## config.mk

```make
export PLATFORM = ihp-sg13g2
export DESIGN_NAME = clock_set_ctrl
export DESIGN_NICKNAME = d
export VERILOG_FILES = /design/src/rtl/clock_set_ctrl.sv
export SDC_FILE = /design/constraint.sdc
export NUM_CORES = 1
export LEC_CHECK = 0
export BUFFER_PORTS_ARGS = -buffer_cell sg13g2_buf_4
export CAP_MARGIN = 20
export CORE_MARGIN = 20
export CORE_UTILIZATION = 50
export CTS_CLUSTER_DIAMETER = 30
export DETAILED_ROUTE_END_ITERATION = 7
export GPL_TIMING_DRIVEN = 1
export PLACE_DENSITY = 0.73
export SKIP_CTS_REPAIR_TIMING = 1
export SYNTH_ARGS = -nofsm -noshare
export SYNTH_HDL_FRONTEND = slang
export SYNTH_SLANG_ARGS = --single-unit
```

## constraint.sdc

```tcl
create_clock -name clk -period 1.3 [get_ports clk]
set_input_delay 0.065 -clock clk [delete_from_list [all_inputs] [get_ports clk]]
set_output_delay 0.065 -clock clk [all_outputs]
set_load 0.03 [all_outputs]
```

## src/rtl/clock_set_ctrl.sv

```systemverilog
// clock_set_ctrl: time-set controller for the real-time clock datapath.
// It freezes the hour/minute/second counters, lets the user edit a shadow
// copy of the time with three push-buttons, and then commits the edit with a
// single-cycle parallel-load strobe.
//
// Ports:
//   clk, reset        system clock, asynchronous active-low reset
//   tick              one-cycle pulse per centisecond
//   btn_mode/inc/dec  synchronous active-high button levels
//   cur_hora/min/seg  current clock time (frozen while editing)
//   run_en            1 = clock counters run, 0 = frozen
//   load              one-cycle strobe: counters take load_*
//   load_hora/min/seg shadow time, meaningful only while load=1
//   edit_field        state register: 0 RUN, 1 hours, 2 minutes, 3 seconds
//   blink             blink enable for the field under edit
//
// Handshake: there is no valid/ready pair here. load is a single-cycle
// strobe that the counters must accept unconditionally in that cycle.
module clock_set_ctrl #(
   parameter int REPEAT_DELAY = 50,
   parameter int REPEAT_RATE  = 10,
   parameter int TIMEOUT      = 1000,
   parameter int BLINK_HALF   = 25
) (
   input  logic       clk,
   input  logic       reset,
   input  logic       tick,
   input  logic       btn_mode,
   input  logic       btn_inc,
   input  logic       btn_dec,
   input  logic [4:0] cur_hora,
   input  logic [5:0] cur_min,
   input  logic [5:0] cur_seg,
   output logic       run_en,
   output logic       load,
   output logic [4:0] load_hora,
   output logic [5:0] load_min,
   output logic [5:0] load_seg,
   output logic [1:0] edit_field,
   output logic       blink
);

   typedef enum logic [1:0] {
      RUN   = 2'd0,
      SET_H = 2'd1,
      SET_M = 2'd2,
      SET_S = 2'd3
   } state_t;

   localparam int RW = (REPEAT_DELAY < 2) ? 1 : $clog2(REPEAT_DELAY + 1);
   localparam int TW = (TIMEOUT < 2)      ? 1 : $clog2(TIMEOUT + 1);
   localparam int BW = (BLINK_HALF < 2)   ? 1 : $clog2(BLINK_HALF + 1);

   state_t        state;
   logic          mode_prev, inc_prev, dec_prev;
   logic [RW-1:0] rep_cnt;
   logic [TW-1:0] to_cnt;
   logic [BW-1:0] blink_cnt;
   logic [4:0]    sh_hora;
   logic [5:0]    sh_min, sh_seg;

   logic mode_e, inc_e, dec_e, any_e;
   logic one_held, auto_step, step_up, step_dn, timeout_hit;

   // Wrapping +/-1 on a field whose legal range is 0..max.
   function automatic logic [5:0] wrap_step(input logic [5:0] v,
                                            input logic [5:0] max,
                                            input logic       up);
      if (up) wrap_step = (v == max)   ? 6'd0 : v + 6'd1;
      else    wrap_step = (v == 6'd0)  ? max  : v - 6'd1;
   endfunction

   assign mode_e   = btn_mode & ~mode_prev;
   assign inc_e    = btn_inc  & ~inc_prev;
   assign dec_e    = btn_dec  & ~dec_prev;
   assign any_e    = mode_e | inc_e | dec_e;
   assign one_held = btn_inc ^ btn_dec;

   // Repeat step fires on the tick that brings the counter to REPEAT_DELAY;
   // the counter is then rewound by REPEAT_RATE so later steps are RATE apart.
   assign auto_step = one_held & ~inc_e & ~dec_e & tick &
                      (rep_cnt == RW'(REPEAT_DELAY - 1));
   // Holding both buttons blocks stepping; a mode edge discards the step.
   assign step_up = ~mode_e & ~btn_dec & (inc_e | (auto_step & btn_inc));
   assign step_dn = ~mode_e & ~btn_inc & (dec_e | (auto_step & btn_dec));
   assign timeout_hit = tick & ~any_e & (to_cnt == TW'(TIMEOUT - 1));

   always_ff @(posedge clk or negedge reset) begin
      if (!reset) begin
         state     <= RUN;
         mode_prev <= 1'b0;
         inc_prev  <= 1'b0;
         dec_prev  <= 1'b0;
         rep_cnt   <= '0;
         to_cnt    <= '0;
         blink_cnt <= '0;
         blink     <= 1'b0;
         load      <= 1'b0;
         sh_hora   <= '0;
         sh_min    <= '0;
         sh_seg    <= '0;
      end else begin
         mode_prev <= btn_mode;
         inc_prev  <= btn_inc;
         dec_prev  <= btn_dec;
         load      <= 1'b0;
         if (state == RUN) begin
            rep_cnt   <= '0;
            to_cnt    <= '0;
            blink_cnt <= '0;
            blink     <= 1'b0;
            if (mode_e) begin
               sh_hora <= cur_hora;
               sh_min  <= cur_min;
               sh_seg  <= cur_seg;
               state   <= SET_H;
               blink   <= 1'b1;
            end
         end else if (mode_e) begin
            rep_cnt   <= '0;
            to_cnt    <= '0;
            blink_cnt <= '0;
            blink     <= (state != SET_S);
            case (state)
               SET_H:   state <= SET_M;
               SET_M:   state <= SET_S;
               default: begin
                  state <= RUN;
                  load  <= 1'b1;
               end
            endcase
         end else if (timeout_hit) begin
            // Abort: shadow is simply never loaded, counters resume as-is.
            state     <= RUN;
            rep_cnt   <= '0;
            to_cnt    <= '0;
            blink_cnt <= '0;
            blink     <= 1'b0;
         end else begin
            if (step_up || step_dn) begin
               case (state)
                  SET_H:   sh_hora <= 5'(wrap_step({1'b0, sh_hora}, 6'd23, step_up));
                  SET_M:   sh_min  <= wrap_step(sh_min, 6'd59, step_up);
                  default: sh_seg  <= wrap_step(sh_seg, 6'd59, step_up);
               endcase
            end
            if (!one_held || inc_e || dec_e)
               rep_cnt <= '0;
            else if (tick)
               rep_cnt <= auto_step ? RW'(REPEAT_DELAY - REPEAT_RATE)
                                    : rep_cnt + 1'b1;
            if (any_e)
               to_cnt <= '0;
            else if (tick)
               to_cnt <= to_cnt + 1'b1;
            if (tick) begin
               if (blink_cnt == BW'(BLINK_HALF - 1)) begin
                  blink_cnt <= '0;
                  blink     <= ~blink;
               end else begin
                  blink_cnt <= blink_cnt + 1'b1;
               end
            end
         end
      end
   end

   assign run_en     = (state == RUN);
   assign edit_field = state;
   assign load_hora  = sh_hora;
   assign load_min   = sh_min;
   assign load_seg   = sh_seg;

endmodule

```

==> metrics.cfg, run 1 <==
[timing]
max_freq_mhz = 731.6
fin_crit_ps = 1367
skew_ps = 11.82
hold_violations = 0
setup_viol = 13
drv_fanout = 0
rsz0062_at_grt = true
setup_ws_ps = -66.93
slew_headroom = 0.8543
tightest_slew_ps = 365.3
finalCritPeriodShare = 1.051
slew_violations = 0
finalSetupTns_ps = -431.3

[yosys]
netlist_instances = 374
syn_avg_cell_area_um2 = 14.69
yosysSeqAreaShare = 0.4011
synth_top_area_cell = dfrbpq_1
yosysWarnings = 1
synthTopCellsByArea = dfrbpq_1, nor2_1, o21ai_1
synth_cell_type_count = 34
ys_ff_latch = 45
synth_area_um2 = 5496
synth.top_cell.area_share = 0.4011
synth.net_count = 397

[floorplan]
taps = 0
design.die.area_um2 = 20980
die_h_um = 144.8
core-area_um2 = 10680
start_util = 0.5146
io-pin-count = 45
die_w_um = 144.8
rows = 27

[run]
drv_cap = 0

[setup_path]
r2r-start = rep_cnt[4]$_DFFE_PN0P_
end_kind = flip-flop
slowest_stage = or4_1
worst_path_most_repeated_cell = a221oi_1
critPathArrivalTime_ps = 1470
cp.required_ps = 1400
reg2reg_depth = 7
start_kind = flip-flop
crit_path_max_incr_delay_ps = 240
r2r_slack_ps = -70
r2r_end = load_min[5]$_DFFE_PN0P_
path_delay_family = compound AO/OA/AOI/OAI gates
crit_buf_inv = 1
path_cells = nand3b_1, or4_1, a21oi_2, buf_1, mux2_1, a221oi_1, a221oi_1
cp_max_fo = 3
critPathKind = flip-flop to flip-flop

[min_path]
hold_path.class = input port to asynchronous set/reset pin

[detailed_routing]
drc = 0
wl_um = 11980
viasPerCell = 6.233
num_vias = 3160
ant_nets = 0
dr.first_iter.drc_count = 209
first_pass_iters = 4
wl_per_cell_um = 23.63

[clock_network]
cts_max_level = 3
cts_tree = built
clk_path_buf_depth = 2
cts_buffers = 9
clkTransAtPathRegs_ps = 50
cts_root_buffer = buf_4
cts_sinks = 45
clock_latency_ps = 230

[pwr]
power_density_nw_per_um2 = 724.1
power.share.clock = 0.124
total_power_mw = 5.100
seqPwrFrac = 0.488
ir_drop_uv = 8287
p_switching_mw = 1.710
power_frac_comb = 0.388
internal_power_mw = 3.390
p_leak_nw = 267.4
p_sw_frac = 0.3353

[final_layout]
multiInputGateArea_um2 = 3045
layout_commonest_cell = buf_1
fin_nets = 525
final_cells = 507
n_fill_cell = 565
fin_area_um2 = 7044
register_area_um2 = 2208
mostFrequentLayoutCells = buf_1, buf_4, dfrbpq_1, nor2_1, o21ai_1
diodes = 0
layout-drive-gt1-share = 0.1854
syn_to_final_growth_pct = 28.16

[place]
placed_area_um2 = 6506
pre_cts_ws_ps = -69.35
gp_congestion = 0.5123
io_buffers = 44
dp_hpwl_um = 9181
dp.cells = 467

[grt]
antenna_found_initial = 0
grt_max_degree = 9
gr-usage-metal4 = 0
overflow = 0
grt_pass1_wl_um = 18910
grt_use_total = 0.07613
grt.busiest_layer = Metal2
grt_use_metal3 = 0.1154
grt_pass1_vias = 3119
grtUsagemetal2 = 0.1993

[outcome]
status = finished with violations
violations = negative setup slack

-- registers in the layout, indices dropped and copies added (netlist names) --
register    cells
blink           1
blink_cnt       5
dec_prev        1
edit_field      2
inc_prev        1
load            1
load_hora       5
load_min        6
load_seg        6
mode_prev       1
rep_cnt         6
to_cnt         10
-- layout make-up --
| type | count | share of cell area |
|---|---|---|
| inverters | 18 | 0.01417 |
| clock inverters | 3 | 0.002318 |
| flip-flops and latches | 45 | 0.3135 |
| repair buffers | 139 | 0.2151 |
| multi-input cells | 289 | 0.4323 |
| clock buffers | 13 | 0.02267 |
-- how the worst max path moves through the flow --
| stage | slack (ps) | depth (start not counted) | start | endpoint |
|---|---|---|---|---|
| final | -70 | 7 | rep_cnt[4]$_DFFE_PN0P_ | load_min[5]$_DFFE_PN0P_ |
| after detailed placement | -70 | 7 | rep_cnt[3]$_DFFE_PN0P_ | load_hora[4]$_DFFE_PN0P_ |
| after global routing | -160 | 7 | rep_cnt[3]$_DFFE_PN0P_ | load_hora[4]$_DFFE_PN0P_ |
| after CTS | -90 | 7 | rep_cnt[4]$_DFFE_PN0P_ | load_hora[4]$_DFFE_PN0P_ |
| after floorplan | 10 | 7 | rep_cnt[3]$_DFFE_PN0P_ | load_seg[2]$_DFFE_PN0P_ |
| after global placement | -40 | 9 | to_cnt[2]$_DFFE_PN0P_ | load_hora[4]$_DFFE_PN0P_ |
-- synth_stat cells (all sizes together) --
cell type	n
a21oi	24
o21ai	33
nand4	11
xnor2	10
dfrbpq	45
nor3	15
and4	4
and2	4
inv	18
nor2	43
mux2	11
a21o	6
nand2	22
xor2	12
and3	6
buf	22
nand2b	10
nor2b	8
a22oi	9
or4	6
nor4	12
or2	6
nand3b	2
nand3	23
a221oi	10
or3	2
-- cell families (layout without fill, tap and decap cells) --
logic type	count (synthesis)	count (layout)	synth area share
XOR/XNOR	22	22	0.05811
AO/OA/AOI/OAI	82	82	0.1531
buffers and inverters	40	173	0.05382
AND/OR/NAND/NOR	174	174	0.2975
multiplexers	11	11	0.03632
flip-flops	45	45	0.4011
-- power by group through the flow --
stage                     Sequential [mW]  Clock, mW  Combinational (mW)
after global placement               2.50          0                1.88
after floorplan                      2.69          0               0.991
final                                2.49      0.631                1.98
after CTS                            2.48      0.645                1.92
after global routing                 2.52      0.701                2.15
after detailed placement             2.51          0                1.91
-- per-layer routing --
layer | wire length, um | part of all wire
Metal3 | 5045 | 0.42
Metal4 | 549 | 0.046
Metal5 | 0 | 0
Metal2 | 6388 | 0.53
-- per-stage QoR --
step,utilization,hold slack [ps]
after floorplan,-,97.23
after global placement,0.6092,168.8
after detailed placement,0.6092,169.8
after CTS,0.6257,-78.12
after global routing,0.6595,26.46
final,0.6595,49.26
Note: power is estimated with default switching activity, not from simulation.
==> run 2, diff against run 1 <==
--- a/config.mk
+++ b/config.mk
@@ -7,12 +7,15 @@
 export LEC_CHECK = 0
 export BUFFER_PORTS_ARGS = -buffer_cell sg13g2_buf_4
 export CAP_MARGIN = 20
+export CELL_PAD_IN_SITES_DETAIL_PLACEMENT = 1
+export CELL_PAD_IN_SITES_GLOBAL_PLACEMENT = 2
 export CORE_MARGIN = 20
-export CORE_UTILIZATION = 50
+export CORE_UTILIZATION = 34
 export CTS_CLUSTER_DIAMETER = 30
 export DETAILED_ROUTE_END_ITERATION = 7
 export GPL_TIMING_DRIVEN = 1
-export PLACE_DENSITY = 0.73
+export PLACE_DENSITY = 0.77
+export RECOVER_POWER = 50
 export SKIP_CTS_REPAIR_TIMING = 1
 export SYNTH_ARGS = -nofsm -noshare
 export SYNTH_HDL_FRONTEND = slang
==> run 2 against run 1 <==
  * The flow still finishes with violations (negative setup slack)
  * Largest cell class unchanged
  * Sequential cell count did not move
  * Critical path type unchanged
  * Wire length grew 14%
  * Final cell count up 0.39%
  * Clock skew is 1.5 ps lower
==> metrics.cfg, run 2 (synthesis results as in run 1) <==
[setup_path]
cp.required_ps = 1410  ; about the same
critPathArrivalTime_ps = 1490  ; +20 ps
start_kind = flip-flop
cp_max_fo = 4  ; +1
end_kind = flip-flop
r2r-start = rep_cnt[5]$_DFFE_PN0P_
r2r_slack_ps = -80  ; about the same
r2r_end = load_min[5]$_DFFE_PN0P_
crit_path_start = rep_cnt[5]$_DFFE_PN0P_
cp-endpoint = load_min[5]$_DFFE_PN0P_
critPathKind = flip-flop to flip-flop
reg2reg_depth = 8  ; +1

[timing]
finalCritPeriodShare = 1.061  ; +0.009673
whs_ps = 37.40  ; -11.86 ps
rsz0062_at_grt = true
fin_crit_ps = 1380  ; +12.57 ps
tightest_slew_ps = 335.3  ; -30.01 ps
max_freq_mhz = 724.9  ; -0.91%
setup_viol = 11  ; -2
slew_violations = 0  ; unchanged
skew_ps = 10.29  ; -1.527 ps
hold_violations = 0  ; unchanged
setup_ws_ps = -79.51  ; -12.57 ps
drv_fanout = 0  ; unchanged
slew_headroom = 0.8663  ; +0.01197

[clock_network]
cts_sinks = 45  ; unchanged
cts_buffers = 9  ; unchanged
clk_path_buf_depth = 2  ; unchanged
clkTransAtPathRegs_ps = 60  ; about the same
cts_tree = built
cts_max_level = 3  ; unchanged
clock_latency_ps = 240  ; about the same
cts_root_buffer = buf_4

[grt]
grt_use_total = 0.06471  ; -0.01142
grt_pass1_vias = 3300  ; +5.8%
grt_pass1_wl_um = 21240  ; +12%
overflow = 0  ; unchanged
grt_max_degree = 9  ; unchanged
antenna_found_initial = 0  ; unchanged

[final_layout]
final_util = 0.4564  ; -0.2031
n_fill_cell = 1103  ; +95%
diodes = 0  ; unchanged
layout_commonest_cell = buf_1
final_cells = 509  ; +0.39%
layout-drive-gt1-share = 0.1670  ; -0.01841
mostFrequentLayoutCells = buf_1, buf_4, dfrbpq_1, nor2_1, o21ai_1
regMostFlops = to_cnt
fin_nets = 527  ; +0.38%
fin_area_um2 = 6996  ; -0.67%
syn_to_final_growth_pct = 27.30
largest_reg_flops = 10  ; unchanged

[detailed_routing]
first_pass_iters = 4  ; unchanged
wl_um = 13720  ; +14%
wl_per_cell_um = 26.95  ; +14%
ant_nets = 0  ; unchanged
num_vias = 3140  ; -0.63%
drc = 0  ; unchanged
viasPerCell = 6.169  ; -1.0%
dr.first_iter.drc_count = 126  ; -40%

[place]
gp_congestion = 0.4970  ; -3.0%
io_buffers = 44  ; unchanged
pre_cts_ws_ps = -77.29  ; -7.940 ps
placed_area_um2 = 6505  ; about the same
dp.cells = 465  ; -0.43%
dp_hpwl_um = 10390  ; +13%

[min_path]
worstHoldStart = cur_hora[0]
hold_path.class = input port to flip-flop

[floorplan]
start_util = 0.3585  ; -0.1561
die_w_um = 167.1  ; +15%
die_h_um = 167.1  ; +15%
core-area_um2 = 15330  ; +44%
design.die.area_um2 = 27940  ; +33%
taps = 0  ; unchanged
io-pin-count = 45  ; unchanged
rows = 32  ; +19%

[outcome]
violations = negative setup slack
status = finished with violations

[pwr]
p_leak_nw = 509.6  ; +91%
ir_drop_uv = 8488  ; +2.4%
power_density_nw_per_um2 = 737.1  ; +1.8%

[run]
drv_cap = 0  ; unchanged

==> run 2: changes by cell type in the layout (fill, tap and decap cells not counted), sizes merged <==
| cell | before | now |
|---|---|---|
| buf | 149 | 151 |
==> run 2: layer usage <==
metal   GRT usage  wire [um]  vias to the layer above
Metal5          0          9                        -
Metal2     0.1629       7541                     1444
Metal3     0.1014       5846                       51
Metal1          -          -                     1641
Metal4   0.001918        322                        4
==> run 2: stage by stage <==
step                      setup TNS, ps  total power, mW
after floorplan                       0            3.681
after global placement           -56.25            4.444
after detailed placement         -606.9            4.477
after CTS                        -890.4            5.139
after global routing              -2294            5.469
final                            -499.5            5.157
==> run 2: cell type report <==
type	count	area, um^2	share of cell area
clock inverters	3	16.33	0.002334
flip-flops and latches	45	2206	0.3154
clock buffers	13	159.7	0.02282
inverters	18	99.79	0.01426
repair buffers	141	1473	0.2106
multi-input cells	289	3041	0.4346
==> run 2: worst min path at each step <==
stage                                           to  slack (ps)  depth (start not counted)
after floorplan                 dec_prev$_DFF_PN0_         100                          0
after global placement         mode_prev$_DFF_PN0_         170                          1
after detailed placement       mode_prev$_DFF_PN0_         170                          1
after CTS                       inc_prev$_DFF_PN0_         -90                          1
after global routing      load_hora[0]$_DFFE_PN0P_          30                          3
final                     load_hora[0]$_DFFE_PN0P_          40                          3
==> run 2: worst max-delay path, stage by stage, from the launching register on <==
cell	delay, ps
dfrbpq_1	200
nand3b_1	150
or4_1	240
a21oi_2	80
buf_8	100
buf_1	80
mux2_1	160
a221oi_1	150
a221oi_1	100
==> run 2: power by group <==
part / internal [mW] / switching, mW
clock: 0.297 / 0.349
sequential: 2.24 / 0.255
combinational: 0.858 / 1.15
total: 3.40 / 1.76
==> run 3, diff against run 2 <==
--- a/config.mk
+++ b/config.mk
@@ -16,7 +16,9 @@
 export GPL_TIMING_DRIVEN = 1
 export PLACE_DENSITY = 0.77
 export RECOVER_POWER = 50
+export REMOVE_ABC_BUFFERS = 1
 export SKIP_CTS_REPAIR_TIMING = 1
 export SYNTH_ARGS = -nofsm -noshare
 export SYNTH_HDL_FRONTEND = slang
 export SYNTH_SLANG_ARGS = --single-unit
+export TNS_END_PERCENT = 20
==> run 3 against run 2 <==
  * The flow still finishes with violations (negative setup slack)
  * First-iteration DRC count increased by 36%
  * Via count decreased by 1.0%
  * Worst setup slack improved by 20 ps
  * Maximum frequency increased by 1.5%
  * Clock power decreased by 11%
  * Highest routed layer is now Metal4
==> metrics.cfg, run 3 (synthesis results as in run 1) <==
[outcome]
status = finished with violations
violations = negative setup slack

[timing]
setup_viol = 14  ; +3
finalCritPeriodShare = 1.045  ; -0.01568
skew_ps = 7.633  ; -2.659 ps
tightest_slew_ps = 329.9  ; -5.357 ps
slew_headroom = 0.8684  ; +0.002136
setup_ws_ps = -59.12  ; +20.38 ps
slew_violations = 0  ; unchanged
drv_fanout = 0  ; unchanged
rsz0062_at_grt = true
hold_violations = 0  ; unchanged
max_freq_mhz = 735.8  ; +1.5%
fin_crit_ps = 1359  ; -20.38 ps

[floorplan]
io-pin-count = 45  ; unchanged
rows = 32  ; unchanged
core-area_um2 = 15330  ; unchanged
start_util = 0.3585  ; unchanged
die_w_um = 167.1  ; unchanged
design.die.area_um2 = 27940  ; unchanged
die_h_um = 167.1  ; unchanged
taps = 0  ; unchanged

[detailed_routing]
num_vias = 3108  ; -1.0%
wl_metal2_um = 7114  ; -5.7%
dr.first_iter.drc_count = 171  ; +36%
wl_um = 13180  ; -3.9%
viasPerCell = 6.241  ; +1.2%
dr_wl_metal3_um = 5789  ; -0.98%
drc = 0  ; unchanged
first_pass_iters = 4  ; unchanged
ant_nets = 0  ; unchanged
dr_wl_metal4_um = 280  ; -13%
wl_per_cell_um = 26.47  ; -1.8%

[final_layout]
layout-drive-gt1-share = 0.1647  ; -0.002335
fin_nets = 520  ; -1.3%
syn_to_final_growth_pct = 24.79
final_util = 0.4474  ; -0.008996
largest_reg_flops = 10  ; unchanged
regMostFlops = to_cnt
mostFrequentLayoutCells = buf_1, buf_4, dfrbpq_1, nor2_1, o21ai_1
layout_commonest_cell = buf_1
diodes = 0  ; unchanged

[pwr]
power_density_nw_per_um2 = 740.9  ; +0.52%
ir_drop_uv = 6641  ; -22%
p_leak_nw = 515.5  ; +1.2%
total_power_mw = 5.081  ; -1.5%

[place]
gp_congestion = 0.5096  ; +2.5%
io_buffers = 44  ; unchanged
pre_cts_ws_ps = -58.16  ; +19.14 ps
dp_hpwl_um = 10390  ; about the same

[clock_network]
clk_path_buf_depth = 2  ; unchanged
cts_sinks = 45  ; unchanged
clock_latency_ps = 230  ; about the same
cts_max_level = 3  ; unchanged
clkTransAtPathRegs_ps = 50  ; about the same
cts_buffers = 9  ; unchanged
cts_tree = built
cts_root_buffer = buf_4

[run]
drv_cap = 0  ; unchanged

[setup_path]
cp_max_fo = 5  ; +1
r2r_end = load_hora[4]$_DFFE_PN0P_
crit_path_start = rep_cnt[3]$_DFFE_PN0P_
critPathKind = flip-flop to flip-flop
r2r_slack_ps = -60  ; +20 ps
critPathArrivalTime_ps = 1470  ; -20 ps
r2r-start = rep_cnt[3]$_DFFE_PN0P_
reg2reg_depth = 7  ; -1
cp.required_ps = 1420  ; about the same
cp-endpoint = load_hora[4]$_DFFE_PN0P_
end_kind = flip-flop
start_kind = flip-flop

[grt]
grt_pass1_wl_um = 20930  ; -1.5%
grt_max_degree = 9  ; unchanged
grt_pass1_vias = 3217  ; -2.5%
overflow = 0  ; unchanged
grt_use_total = 0.06394  ; -0.0007674
antenna_found_initial = 0  ; unchanged

[min_path]
hold_path.class = input port to flip-flop

==> run 3: worst max-delay path: stages, from the launching register on <==
cell and delay (ps):
dfrbpq_1 180, nand3b_1 150, or4_1 220, a21oi_2 140, buf_4 150, mux2_1 160
a221oi_1 150, o21ai_1 90
==> run 3: metrics by stage <==
step	hold slack, ps	cell area, um^2	TNS (ps)	cells
after floorplan	97.23	5300	-7769	352
after global placement	174.1	6548	-140.3	471
after detailed placement	175.3	6548	-269.7	471
after CTS	-81.90	6695	-510.2	483
after global routing	35.28	6858	-2027	498
final	51.71	6858	-429.4	498
==> run 3: layout make-up <==
cell class / instances / area, um^2
multi-input cells: 289 / 3030
inverters: 18 / 99.79
flip-flops and latches: 45 / 2205
repair buffers: 134 / 1377
fillers: 1113 / 8470
clock buffers: 9 / 130.6
clock inverters: 3 / 16.33
==> run 3: routing by layer <==
metal | global-route usage | part of all wire | vias up
Metal2 | 0.1667 | 0.54 | 1421
Metal1 | - | - | 1633
Metal5 | 0 | 0 | -
Metal4 | 0 | 0.021 | 0
Metal3 | 0.09719 | 0.44 | 54
==> run 3: worst min path at each step <==
stage / startpoint / depth (start not counted) / slack (ps) / endpoint
2_1_floorplan: btn_dec / 0 / 100 / dec_prev$_DFF_PN0_
3_3_place_gp: btn_mode / 1 / 170 / mode_prev$_DFF_PN0_
3_5_place_dp: btn_mode / 1 / 180 / mode_prev$_DFF_PN0_
4_1_cts: btn_mode / 1 / -80 / mode_prev$_DFF_PN0_
5_1_grt: cur_hora[0] / 3 / 40 / load_hora[0]$_DFFE_PN0P_
6_report: cur_min[4] / 3 / 50 / load_min[4]$_DFFE_PN0P_
==> run 3: power breakdown <==
group,internal (mW),total (mW),switching [mW]
Clock,0.261,0.575,0.313
Combinational,0.854,2.02,1.17
Sequential,2.24,2.48,0.240
Total,3.36,5.08,1.72
